--- src/rtl/branch_predict_table.sv ---
// branch_predict_table
// Direction predictor for the fetch stage: a table of saturating counters
// indexed by PC, optionally XORed with a global branch history (gshare).
// IF looks up a prediction every cycle; EX trains the table with resolved
// outcomes and repairs the speculative history after a mispredict.
// Saturating statistics counters track resolved branches and mispredicts.

module branch_predict_table #(
    parameter int PC_WIDTH   = 32,
    parameter int INDEX_BITS = 6,
    parameter int CTR_BITS   = 2,
    parameter int GHR_BITS   = 4,
    parameter int STAT_WIDTH = 32,
    localparam int GHR_W     = (GHR_BITS > 0) ? GHR_BITS : 1
) (
    input  logic                  clk,
    input  logic                  reset,

    input  logic                  pred_valid,
    input  logic [PC_WIDTH-1:0]   pred_pc,
    output logic                  pred_taken,
    output logic [GHR_W-1:0]      pred_ghr,

    input  logic                  upd_valid,
    input  logic [PC_WIDTH-1:0]   upd_pc,
    input  logic [GHR_W-1:0]      upd_ghr,
    input  logic                  upd_taken,
    input  logic                  upd_mispredict,

    output logic [STAT_WIDTH-1:0] stat_branches,
    output logic [STAT_WIDTH-1:0] stat_mispredicts
);

    localparam int ENTRIES = 1 << INDEX_BITS;

    // Weakly-not-taken: MSB clear, all lower bits set (01 for 2-bit counters).
    localparam logic [CTR_BITS-1:0] CTR_WNT = CTR_BITS'((1 << (CTR_BITS - 1)) - 1);
    localparam logic [CTR_BITS-1:0] CTR_MAX = {CTR_BITS{1'b1}};
    localparam logic [CTR_BITS-1:0] CTR_MIN = {CTR_BITS{1'b0}};
    localparam logic [CTR_BITS-1:0] CTR_ONE = CTR_BITS'(1);

    localparam logic [STAT_WIDTH-1:0] STAT_MAX = {STAT_WIDTH{1'b1}};
    localparam logic [STAT_WIDTH-1:0] STAT_ONE = STAT_WIDTH'(1);

    // ------------------------------------------------------------------
    // State
    // ------------------------------------------------------------------
    logic [CTR_BITS-1:0]   counters [ENTRIES];
    logic [GHR_W-1:0]      ghr;

    // ------------------------------------------------------------------
    // Derived signals
    // ------------------------------------------------------------------
    logic [INDEX_BITS-1:0] pred_idx;
    logic [INDEX_BITS-1:0] upd_idx;
    logic [CTR_BITS-1:0]   upd_old;
    logic [CTR_BITS-1:0]   upd_new;
    logic                  recover;
    logic [GHR_W-1:0]      ghr_next;
    logic [STAT_WIDTH-1:0] branches_next;
    logic [STAT_WIDTH-1:0] mispredicts_next;

    // Only the word-aligned index bits of the PC reach the table; the rest
    // of the PC is deliberately ignored (aliasing is accepted).
    logic unused_pc_bits;
    assign unused_pc_bits = ^{pred_pc[PC_WIDTH-1:INDEX_BITS+2], pred_pc[1:0],
                              upd_pc[PC_WIDTH-1:INDEX_BITS+2],  upd_pc[1:0],
                              upd_ghr};

    // Zero-extends the live history bits to index width. With no history
    // configured this yields all zeros and the table is purely bimodal.
    function automatic logic [INDEX_BITS-1:0] hist_bits(input logic [GHR_W-1:0] h);
        logic [INDEX_BITS-1:0] x;
        x = '0;
        for (int i = 0; i < GHR_BITS; i++) begin
            x[i] = h[i];
        end
        return x;
    endfunction

    // Table index: PC word index XORed with the history.
    function automatic logic [INDEX_BITS-1:0] table_index(input logic [PC_WIDTH-1:0] pc,
                                                          input logic [GHR_W-1:0]    h);
        return pc[INDEX_BITS+1:2] ^ hist_bits(h);
    endfunction

    // Shifts one outcome into the history LSB, dropping the oldest bit.
    // Written as a loop so a one-bit history needs no special case.
    function automatic logic [GHR_W-1:0] shift_in(input logic [GHR_W-1:0] h,
                                                  input logic             b);
        logic [GHR_W-1:0] s;
        s    = '0;
        s[0] = b;
        for (int i = 1; i < GHR_W; i++) begin
            s[i] = h[i-1];
        end
        return s;
    endfunction

    // Lookup path: zero latency and independent of pred_valid, so fetch can
    // use the prediction in the same cycle it presents the PC.
    always_comb begin
        pred_idx   = table_index(pred_pc, ghr);
        pred_taken = counters[pred_idx][CTR_BITS-1];
        pred_ghr   = ghr;
    end

    // Training path: saturating step of the entry addressed by the history
    // that was live when the branch was predicted, not the current one.
    always_comb begin
        upd_idx = table_index(upd_pc, upd_ghr);
        upd_old = counters[upd_idx];
        upd_new = upd_old;
        if (upd_taken) begin
            if (upd_old != CTR_MAX) begin
                upd_new = upd_old + CTR_ONE;
            end
        end else begin
            if (upd_old != CTR_MIN) begin
                upd_new = upd_old - CTR_ONE;
            end
        end
    end

    // History next-state: mispredict repair outranks the speculative shift,
    // because the fetch that would have shifted is being squashed.
    always_comb begin
        recover  = upd_valid & upd_mispredict;
        ghr_next = ghr;
        if (GHR_BITS == 0) begin
            ghr_next = '0;
        end else if (recover) begin
            ghr_next = shift_in(upd_ghr, upd_taken);
        end else if (pred_valid) begin
            ghr_next = shift_in(ghr, pred_taken);
        end
    end

    // Statistics next-state: increment but stick at all-ones.
    always_comb begin
        branches_next    = stat_branches;
        mispredicts_next = stat_mispredicts;
        if (upd_valid && (stat_branches != STAT_MAX)) begin
            branches_next = stat_branches + STAT_ONE;
        end
        if (recover && (stat_mispredicts != STAT_MAX)) begin
            mispredicts_next = stat_mispredicts + STAT_ONE;
        end
    end

    // Counter table: all entries weakly-not-taken on reset, one write per
    // resolved branch; a same-cycle lookup sees the old value.
    always_ff @(posedge clk or posedge reset) begin
        if (reset) begin
            for (int i = 0; i < ENTRIES; i++) begin
                counters[i] <= CTR_WNT;
            end
        end else if (upd_valid) begin
            counters[upd_idx] <= upd_new;
        end
    end

    // Global history register.
    always_ff @(posedge clk or posedge reset) begin
        if (reset) begin
            ghr <= '0;
        end else begin
            ghr <= ghr_next;
        end
    end

    // Statistics registers.
    always_ff @(posedge clk or posedge reset) begin
        if (reset) begin
            stat_branches    <= '0;
            stat_mispredicts <= '0;
        end else begin
            stat_branches    <= branches_next;
            stat_mispredicts <= mispredicts_next;
        end
    end

endmodule

--- config.mk ---
export PLATFORM = ihp-sg13g2
export DESIGN_NAME = branch_predict_table
export DESIGN_NICKNAME = d
export VERILOG_FILES = /design/src/rtl/branch_predict_table.sv
export SDC_FILE = /design/constraint.sdc
export NUM_CORES = 1
export LEC_CHECK = 0
export BUFFER_PORTS_ARGS = -buffer_cell sg13g2_buf_2
export CORE_ASPECT_RATIO = 1.75
export CORE_MARGIN = 20
export CORE_UTILIZATION = 26
export CTS_CLUSTER_SIZE = 4
export DETAILED_ROUTE_END_ITERATION = 8
export PLACE_DENSITY = 0.45
export SLEW_MARGIN = 25
export SYNTH_ARGS = -nofsm -noshare
export SYNTH_HDL_FRONTEND = slang
export SYNTH_SLANG_ARGS = --single-unit
--- constraint.sdc ---
create_clock -name clk -period 12.9 [get_ports clk]
set_clock_uncertainty 0.15 [all_clocks]
set_input_delay 2.58 -clock clk [delete_from_list [all_inputs] [get_ports clk]]
set_output_delay 2.58 -clock clk [all_outputs]
set_load 0.005 [all_outputs]
After elaboration in Yosys (flattened, before gate mapping)
Cells that the tools add are included.
- multiplexer cells: 14
- reduce and logical (&&, ||, !) cells: 5
- bitwise gates (word level): 5
- equality and inequality tests: 3
- $lt $le $gt $ge: 3
- $add $sub $neg: 4
- operator list (kind ; number):
    bitwise mux 128 bit ; 1
    adder 32 x 1 -> 32 bit (second input constant) ; 2
    != test 32 bit (second input constant) ; 2
    binary-select mux 2 bit (select 6 bit) ; 2
    2-to-1 mux 2 bit ; 8
    greater-or-equal comparator 7 bit (second input constant) ; 2
    inverter 6 -> 7 bit ; 2
    demux 2 bit (select 6 bit) ; 1
    bitwise XOR 6 x 4 -> 6 bit ; 2
    2-to-1 mux 4 bit ; 2
    less-than comparator 7 x 1 -> 1 bit (second input constant) ; 1
    nonzero test 2 bit ; 2
    logical AND 1 bit ; 3
    adder 2 x 1 -> 2 bit (second input constant) ; 1
    != test 2 bit (second input constant) ; 1
    subtractor 2 x 1 -> 2 bit (second input constant) ; 1
    bitwise AND 1 bit ; 1
- register bits: 196
- logic and storage cells: 101

Depth between registers and ports, before layout
Gate-level depths: netlist (run 1).
- depth after elaboration: 9
- mapped depth: 14
- mapped depth without buffers: 8

Worst setup path before layout (run 1)
No wires, ideal clock.
- path kind: input to output
- from: input pred_pc[2]
- to: output pred_taken
- required time: 10.170 ns
- path slack: 6.403 ns
- stages: 6
- arrival time: 3.767 ns
- buffers on the path: 2
- cells stage by stage: xnor2_1 buf_1 buf_1 mux4_1 mux4_1 mux4_1
- word-level cells in the longest chain between the ends: 5
- ends and longest elaborated chain (item ; RTL line ; source):
    start: declaration ; 20 ; input logic [PC_WIDTH-1:0] pred_pc,
    bitwise XOR 6 x 4 -> 6 bit ; 84 ; return pc[INDEX_BITS+1:2] ^ hist_bits(h);
    inverter 6 -> 7 bit (implied by the code) ; 104 ; pred_taken = counters[pred_idx][CTR_BITS-1];
    binary-select mux 2 bit (select 6 bit) ; 104 ;
    2-to-1 mux 2 bit (implied by the code) (2 in a row) ; 104 ;
    end: declaration ; 21 ; output logic pred_taken,
No other way between the ends. The select of a mux whose other input is x is not followed.

Worst setup path in the final report (run 1)
- from: input pred_pc[3]
- to: output pred_taken
Same word-level chain as after synthesis.

==> metrics.txt, run 1 <==
Leak between 3000 and 4000 nW; Crit. End Element output pin; FF-to-FF Start counters[55]; PD cells 94.1 mW/mm2; syn nets 1,198; setup violators final 0; crit path DAT 4.25 ns; Worst VDD drop 918 uV; Avg Inst Size Synth approximately 17 um2; P&R area growth vs syn 15.8%; Synth cell types 31; # IOs approximately 140; Slew @ Worst Pin 1.02 ns; Tcrit/Tclk final 54.1%; Reg-to-Reg End counters[37]; R2R Setup Slk 10.06 ns; Sink Count 196; first-pass GRT wire length around 73,000 um; final cell count without fillers 1,311; Tightest Hold Check Type register to register; violation count after the first detailed-route iteration 533; CTS root buf buf_16; multi-input logic area 0.00807 mm2; max-cap violations 0; Die H 401 um; Post-DRT Antenna Nets 0; Via density 7.04; clock tree from TritonCTS built; Sequential Area around 0.0096 mm2; Syn Inst Count 1,124; Fmax achieved 0.143 GHz; setup TNS 0 ns; clock transition at the registers of the reported paths 0.02 ns; Fin. Hold Viols 0; placed cell count 1,258; cts hold-fix bufs 0; core area 0.0732 mm2; total power 0.00211 W; Tmin final 6.98 ns; RSZ-0062 raised after global routing false; Die Area between 0.09 and 0.1 mm2; WP data required 10.17 ns; Max Slew Vio Count 0; Post-synth top flop dfrbpq_1; register area share after synthesis between 40% and 50%; Port Buffer Count 90; Setup Fix Bufs, Post-CTS 0; Filler Cell Count between 4k and 5k; Avg WL per Cell ~37 um; First-pass DRT Iterations 4; largest net degree at the start of global routing 17; # diodes 0; H-tree Lvls 5; yosys warns 1; Starting Density approximately a quarter; max-fanout violation count 1; Clk Latency, worst-skew pair 0.30 ns; total wire length 49,000 um; failing checks max-fanout violations; kind of critical path input pin to output pin; Post-CTS Resized 0; Worst Setup SP pred_pc[3]; fraction of layout cells with a size suffix above 1 10.9%; Overflow after GRT 0; dpl hpwl 38,100 um; synthesized area 0.0194 mm2; nets 1,383; GRT Total Usage roughly 6.6%; Rows 94; Register-to-Register Path Depth 10; via count around 9k; well tap count 0; vias in the first global route roughly 9.4k; CTS buffer count 49; CP Capture Point pred_taken; status finished with violations; CP max FO 6; Setup crit start kind input pin; Seq cells post-synth 196; initial antenna violation count 0; worst rel slew slack between 50% and 60%; GPL Wtd Cong 0.524; DRC 0; Max clock buf depth 3; die width 246 um
-- logic make-up (layout without fill, tap and decap cells) --
group,Yosys count,in the layout,synth area share (%)
flip-flops,196,196,49.6
AND/OR/NAND/NOR,255,255,11.4
buffers and inverters,222,409,8.69
multiplexers,51,51,7.46
AO/OA/AOI/OAI,328,328,17.4
XOR/XNOR,72,72,5.40
-- cell usage after synthesis (15+ instances only) --
cell	count	area share [%]
o21ai_1	16	0.75
nand4_1	16	0.90
dfrbpq_1	196	50
inv_1	139	3.9
nor2_1	38	1.4
buf_2	35	1.6
a22oi_1	138	7.7
buf_1	21	0.79
a221oi_1	23	1.7
nor4_1	15	0.84
buf_4	20	1.5
nand3_1	23	1.1
mux2_1	25	2.3
xor2_1	25	1.9
nand2_1	102	3.8
mux4_1	26	5.1
a21oi_1	146	6.8
xnor2_1	47	3.5
-- where the power goes --
group	switching (W)	internal [W]
registers	0.0000568	0.000959
logic	0.000179	0.000136
clock network	0.000223	0.000551
total	0.000460	0.00165
-- routing by layer --
metal	global-route usage (%)	vias to the layer above	part of all wire [%]	routed length [um]
Metal1	-	4538	-	-
Metal4	0.564	4	5.8	2860
Metal2	17.6	4411	54	26200
Metal3	9.41	276	41	19900
Metal5	0	-	0.037	18
-- through the flow --
stage          cell area [um2]  utilization (%)  setup WS [ns]  hold WS [ns]
6_report                 22400             30.6           5.92         0.137
5_1_grt                  22400             30.6           5.82         0.150
4_1_cts                  22400             30.6           5.92         0.141
3_5_place_dp             20200             27.6           5.93         0.135
3_3_place_gp             20200             27.6           5.94         0.131
2_1_floorplan            19400                -           6.40         0.124
-- cells in the final DEF (no fill, tap or decap) --
cell type,n
or2_1,5
nand3_1,23
inv_1,143
nor4_1,15
a221oi_1,23
nand2_1,102
a21o_1,5
xnor2_1,47
and4_1,4
or3_1,1
nor3_1,13
and3_1,7
and2_1,5
or4_1,4
a22oi_1,138
nor2b_1,10
buf_2,90
nor2_2,1
nand4_1,16
o21ai_1,16
a21oi_1,146
mux2_1,25
buf_1,127
nor2_1,38
mux4_1,26
nor3_2,3
buf_16,49
nand2b_1,8
dfrbpq_1,196
xor2_1,25
-- sequential cells by signal, indices dropped and copies added, names as in the netlist --
register          flops
stat_mispredicts     32
counters            128
stat_branches        32
pred_ghr              4
-- critical path, cell delays in order --
cell and delay [ns]:
buf_2 0.07, xor2_1 0.37, buf_1 0.33, mux4_1 0.29, mux2_1 0.17, nor2_1 0.08, a21oi_1 0.05, mux4_1 0.21
buf_2 0.10
-- worst min path at each step --
stage,from,cells after the start,to,slack (ns)
global route,stat_mispredicts[2],1,stat_mispredicts[2],0.15
finish,stat_mispredicts[22],1,stat_mispredicts[22],0.14
global placement,stat_mispredicts[29],1,stat_mispredicts[29],0.13
detailed placement,stat_mispredicts[22],1,stat_mispredicts[22],0.13
CTS,stat_mispredicts[22],1,stat_mispredicts[22],0.14
floorplan,stat_branches[11],1,stat_branches[11],0.12
-- layout make-up --
class	count	area share [%]
clock buffer	49	9.92
multi-input combinational	706	36.0
clock inverter	4	0.0972
sequential	196	42.8
timing repair buffer	217	7.76
inverter	139	3.38
No activity file was read; power rests on OpenSTA's default activity.
==> run 2, diff against run 1 <==
- clock period: 12.9 -> 6.9 ns (I/O delays scaled with it)
==> metrics.txt, run 2 (synthesis gave the netlist of run 1 again) <==
status finished with violations (unchanged); failing checks max-fanout violations (unchanged); Worst Setup SP upd_pc[4] (was pred_pc[3]); Via density 7.05 (was 7.04); Die H 401 um (unchanged); Overflow after GRT 0 (unchanged); max-fanout violation count 1 (unchanged); H-tree Lvls 5 (unchanged); commonest cells after routing, fill and taps aside dfrbpq_1, a21oi_1, inv_1 (unchanged); First-pass DRT Iterations 4 (unchanged); CTS buffer count 49 (unchanged); Metal4 Usage GRT 0.600% (was 0.564%); Sink Count 196 (unchanged); initial antenna violation count 0 (unchanged); Tightest Hold Check Type register to register (unchanged); most common cell after layout, fill and taps aside dfrbpq_1 (unchanged); Port Buffer Count 90 (unchanged); Post-DRT Antenna Nets 0 (unchanged); Setup crit start kind input pin (unchanged); GRT Total Usage 6.55% (was 6.63%); largest net degree at the start of global routing 17 (unchanged); Reg with most FFs counters (unchanged); CP max stage delay 0.73 ns (was 0.37 ns); PD cells 176 mW/mm2 (was 94.1 mW/mm2); GR peak layer Metal2 (unchanged); fraction of layout cells with a size suffix above 1 11.2% (was 10.9%); P&R area growth vs syn 15.7% (was 15.8%); GR Layer Usage Metal3 9.19% (was 9.41%); CP Capture Point counters[48] (was pred_taken); total wire length 48,700 um (was 49,000 um); Crit. End Element register (was output pin); violation count after the first detailed-route iteration 660 (was 533); core area 0.0732 mm2 (unchanged); # IOs 143 (unchanged); Tmin final around 4.9 ns; kind of critical path input pin to register (was input pin to output pin); Die Area 0.0987 mm2 (unchanged); die width 246 um (unchanged); Worst VDD drop 2800 uV (was 918 uV); clock tree from TritonCTS built (unchanged); vias in the first global route 9,217 (was 9,403); GPL Wtd Cong 0.523 (was 0.524); well tap count 0 (unchanged); # diodes 0 (unchanged); Largest regs counters x128, stat_branches x32, stat_mispredicts x32 (unchanged); critical path cell sequence buf_2 -> xor2_1 -> buf_2 -> nor3_1 -> a221oi_1 -> o21ai_1 -> nand4_1 -> and4_1 -> o21ai_1 -> buf_1 -> buf_1 -> buf_1 -> a22oi_1 (was buf_2 -> xor2_1 -> buf_1 -> mux4_1 -> mux2_1 -> nor2_1 -> a21oi_1 -> mux4_1 -> buf_2); Tcrit/Tclk final 70.3%; Fmax achieved 0.206 GHz; FF-to-FF Start counters[55] (unchanged); Filler Cell Count 4,843 (was 4,840); Metal2 usage 17.4% (was 17.6%); WP data required 6.91 ns (was 10.17 ns); Rows 94 (unchanged); DRC 0 (unchanged); Sequential Area 0.00960 mm2 (unchanged); R2R Setup Slk 4.30 ns (was 10.06 ns); CTS root buf buf_16 (unchanged); critical path depth 13 (was 9); cts hold-fix bufs 0 (unchanged); Max Slew Vio Count 0 (unchanged); crit path DAT 4.87 ns (was 4.25 ns); Fin. Hold Viols 0 (unchanged); worst hold margin 0.138 ns (was 0.137 ns); Slew @ Worst Pin 1.04 ns (was 1.02 ns); Post-Place Cell Area 0.0201 mm2 (was 0.0202 mm2); via count 9,209 (was 9,229); setup violators final 0 (unchanged); Register-to-Register Path Depth 9 (was 10); first-pass GRT wire length 71,800 um (was 73,000 um); Max clock buf depth 3 (unchanged); design area 0.0224 mm2 (about the same); multi-input logic area 0.00807 mm2 (unchanged); RSZ-0062 raised after global routing false (unchanged); Avg WL per Cell 37.3 um (was 37.4 um); max-cap violations 0 (unchanged); dpl hpwl 37,800 um (was 38,100 um); Starting Density 26.5% (unchanged); Setup Fix Bufs, Post-CTS 0 (unchanged); clock transition at the registers of the reported paths 0.02 ns (about the same); worst rel slew slack 58.4% (was 59.5%); CP max-delay cell nor3_1 (was xor2_1); most used cell, CP buf_1; Buffers & Inverters on Critical Path 5 (was 3); Worst path top cell family by delay simple AND/OR/NAND/NOR gates (was multiplexers); max FFs per register 128 (unchanged); Clk Latency, worst-skew pair 0.31 ns (was 0.30 ns); setup TNS 0 ns (unchanged); Leak 3300 nW (about the same); Reg-to-Reg End counters[33] (was counters[37]); Post-CTS Resized 0 (unchanged); nets 1,379 (was 1,383); CP max FO 8 (was 6)
-- run 2: changes by cell type in the layout (fill, tap and decap cells not counted), sizes merged --
cell  previous run  this run
buf            266       262
-- run 2: worst reg2reg max path: stages (launching register included) --
cell and delay [ns]:
dfrbpq_1 0.20, mux2_1 0.13, a22oi_1 0.09, nand4_1 0.23
a22oi_1 0.17, nand4_1 0.44, o21ai_1 0.43, buf_1 0.28
buf_1 0.24, a22oi_1 0.10
-- run 2: layout make-up --
cell class / instances / share of cell area [%]
multi-input cells: 706 / 36.0
clock buffers: 49 / 9.93
inverters: 139 / 3.38
repair buffers: 213 / 7.66
clock inverters: 4 / 0.0973
flip-flops and latches: 196 / 42.9
-- run 2: power by group --
part / switching (W) / internal (W) / total (W)
combinational: 0.000340 / 0.000255 / 0.000595
sequential: 0.000101 / 0.00179 / 0.00189
clock: 0.000415 / 0.00103 / 0.00145
-- run 2: per-layer routing --
layer | part of all wire (%) | wire, um | vias to the layer above
Metal1 | - | - | 4516
Metal2 | 53 | 25900 | 4357
Metal3 | 40 | 19600 | 336
Metal4 | 6.7 | 3270 | 0
Metal5 | 0 | 0 | -
-- run 2: how the worst min path moves through the flow --
stage,end,start,cells past startpoint
after global routing,stat_mispredicts[5],stat_mispredicts[5],1
after global placement,stat_mispredicts[29],stat_mispredicts[29],1
after detailed placement,stat_mispredicts[5],stat_mispredicts[5],1
after floorplan,stat_branches[11],stat_branches[11],1
final,stat_mispredicts[5],stat_mispredicts[5],1
after CTS,stat_mispredicts[5],stat_mispredicts[5],1
-- run 2: metrics by stage --
stage               util (%)  instances  power [W]  setup slack, ns
floorplan                  -       1124    0.00231             1.84
global placement        27.5       1254    0.00249             1.74
detailed placement      27.5       1254    0.00250             1.78
CTS                     30.6       1307    0.00396             2.11
global route            30.6       1307    0.00409             1.83
finish                  30.6       1307    0.00394             2.05
==> run 3, diff against run 2 <==
- PLACE_DENSITY: 0.45 -> 0.47
- clock period: 6.9 -> 4.2 ns (I/O delays scaled with it)
==> metrics.txt, run 3 (synthesis gave the netlist of run 1 again) <==
status finished with violations (unchanged); failing checks max-fanout violations (unchanged); Filler Cell Count 4,805 (was 4,843); Avg WL per Cell 36.8 um (was 37.3 um); clock tree from TritonCTS built (unchanged); cts hold-fix bufs 0 (unchanged); Leak 3290 nW (was 3300 nW); die width 246 um (unchanged); Post-DRT Antenna Nets 0 (unchanged); largest net degree at the start of global routing 17 (unchanged); Hold EP stat_mispredicts[5] (unchanged); fraction of layout cells with a size suffix above 1 12.1% (was 11.2%); Via density 7.02 (was 7.05); dpl hpwl 38,500 um (was 37,800 um); initial antenna violation count 0 (unchanged); Sink Count 196 (unchanged); well tap count 0 (unchanged); max-fanout violation count 1 (unchanged); CP max FO 8 (unchanged); Die H 401 um (unchanged); Post-CTS Resized 0 (unchanged); nets 1,411 (was 1,379); Worst Setup SP upd_ghr[0] (was upd_pc[4]); Setup Fix Bufs, Post-CTS 0 (unchanged); Tmin final 3.47 ns; Port Buffer Count 90 (unchanged); commonest cells after routing, fill and taps aside dfrbpq_1, a21oi_1, inv_1 (unchanged); total wire length 49,300 um (was 48,700 um); Worst VDD drop 4460 uV (was 2800 uV); # IOs 143 (unchanged); Starting Density 26.5% (unchanged); CTS root buf buf_16 (unchanged); CP max stage delay 0.31 ns (was 0.73 ns); via count 9,404 (was 9,209); first-pass GRT wire length 72,400 um (was 71,800 um); Rows 94 (unchanged); Reg-to-Reg End counters[33] (unchanged); Slew @ Worst Pin 0.776 ns (was 1.04 ns); Die Area 0.0987 mm2 (unchanged); WP data required 4.22 ns (was 6.91 ns); DRC 0 (unchanged); H-tree Lvls 5 (unchanged); setup TNS 0 ns (unchanged); most common cell after layout, fill and taps aside dfrbpq_1 (unchanged); Largest regs counters x128, stat_branches x32, stat_mispredicts x32 (unchanged); vias in the first global route 9,363 (was 9,217); Hold Path Stages 1 (unchanged); CP max-delay cell buf_1 (was nor3_1); PD cells 287 mW/mm2 (was 176 mW/mm2); RSZ-0062 raised after global routing false (unchanged); kind of critical path input pin to register (unchanged); # diodes 0 (unchanged); FF-to-FF Start counters[90] (was counters[55]); Reg with most FFs counters (unchanged); Crit. End Element register (unchanged); setup violators final 0 (unchanged); Max Slew Vio Count 0 (unchanged); GRT Total Usage 6.64% (was 6.55%); violation count after the first detailed-route iteration 779 (was 660); max FFs per register 128 (unchanged); GPL Wtd Cong 0.519 (was 0.523); design area 0.0227 mm2 (was 0.0224 mm2); clock transition at the registers of the reported paths 0.02 ns (about the same); Tightest Hold Check Type register to register (unchanged); max-cap violations 0 (unchanged); most used cell, CP buf_1 (unchanged); First-pass DRT Iterations 4 (unchanged); P&R area growth vs syn 17.4% (was 15.7%); CTS buffer count 49 (unchanged); Tcrit/Tclk final between 80 and 90%; R2R Setup Slk 1.96 ns (was 4.30 ns); Fmax achieved 0.288 GHz; Clk Latency, worst-skew pair 0.30 ns (was 0.31 ns); worst rel slew slack 69.0% (was 58.4%); Overflow after GRT 0 (unchanged); Post-Place Cell Area 0.0205 mm2 (was 0.0201 mm2); critical path cell sequence buf_2 -> xnor2_1 -> buf_1 -> buf_1 -> nor3_1 -> a22oi_1 -> nand4_1 -> a221oi_1 -> nand4_1 -> o21ai_1 -> buf_1 -> buf_1 -> a22oi_1 (was buf_2 -> xor2_1 -> buf_2 -> nor3_1 -> a221oi_1 -> o21ai_1 -> nand4_1 -> and4_1 -> o21ai_1 -> buf_1 -> buf_1 -> buf_1 -> a22oi_1); Max clock buf depth 3 (unchanged); core area 0.0732 mm2 (unchanged); Fin. Hold Viols 0 (unchanged); Register-to-Register Path Depth 10 (was 9); Setup crit start kind input pin (unchanged); min-delay src stat_mispredicts[5] (unchanged); crit path DAT 3.49 ns (was 4.87 ns)
==> run 3: cell count changes in the layout (fill, tap and decap cells not counted) <==
cell and delta:
inv_1 -1, buf_2 +10, buf_1 +17, inv_2 +1, buf_4 +1, buf_8 +4
==> run 3: cell type report <==
| class | count | area [um2] | area share [%] |
|---|---|---|---|
| clock buffers | 49 | 2220 | 9.79 |
| flip-flops and latches | 196 | 9600 | 42.3 |
| repair buffers | 245 | 2040 | 8.97 |
| clock inverters | 4 | 21.8 | 0.0959 |
| inverters | 139 | 758 | 3.34 |
| multi-input cells | 706 | 8070 | 35.5 |
==> run 3: critical path: cells and delay by family <==
kind	cells	cell delay, ns
AO/OA/AOI/OAI	4	0.70
XOR/XNOR	1	0.25
buffers and inverters	5	1.08
AND/OR/NAND/NOR	3	0.61
==> run 3: per-layer routing <==
metal | vias to the layer above | track usage [%] | routed length (um)
Metal3 | 373 | 9.12 | 19400
Metal2 | 4454 | 18.3 | 26800
Metal5 | - | 0 | 0
Metal1 | 4577 | - | -
Metal4 | 0 | 0.251 | 3140
==> run 3: where the power goes <==
part / internal (W) / switching [W]
Clock: 0.00169 / 0.000681
Combinational: 0.000445 / 0.000568
Sequential: 0.00294 / 0.000172
Total: 0.00508 / 0.00142
==> run 3: how the worst max path moves through the flow <==
stage | end | slack [ns] | depth (start not counted)
finish | counters[33] | 0.73 | 13
floorplan | pred_taken | 1.18 | 6
global route | counters[33] | 0.50 | 12
global placement | counters[33] | 0.39 | 12
CTS | pred_taken | 0.77 | 9
detailed placement | counters[33] | 0.42 | 13
==> run 3: per-stage QoR <==
| stage | hold WS, ns | std cells | total power (W) | util (%) | worst slack (ns) |
|---|---|---|---|---|---|
| 6_report | 0.133 | 1339 | 0.00651 | 31.0 | 0.726 |
| 5_1_grt | 0.147 | 1339 | 0.00675 | 31.0 | 0.498 |
| 4_1_cts | 0.138 | 1339 | 0.00655 | 31.0 | 0.768 |
| 3_5_place_dp | 0.132 | 1286 | 0.00415 | 28.0 | 0.415 |
| 3_3_place_gp | 0.127 | 1286 | 0.00414 | 28.0 | 0.387 |
| 2_1_floorplan | 0.124 | 1124 | 0.00377 | - | 1.18 |
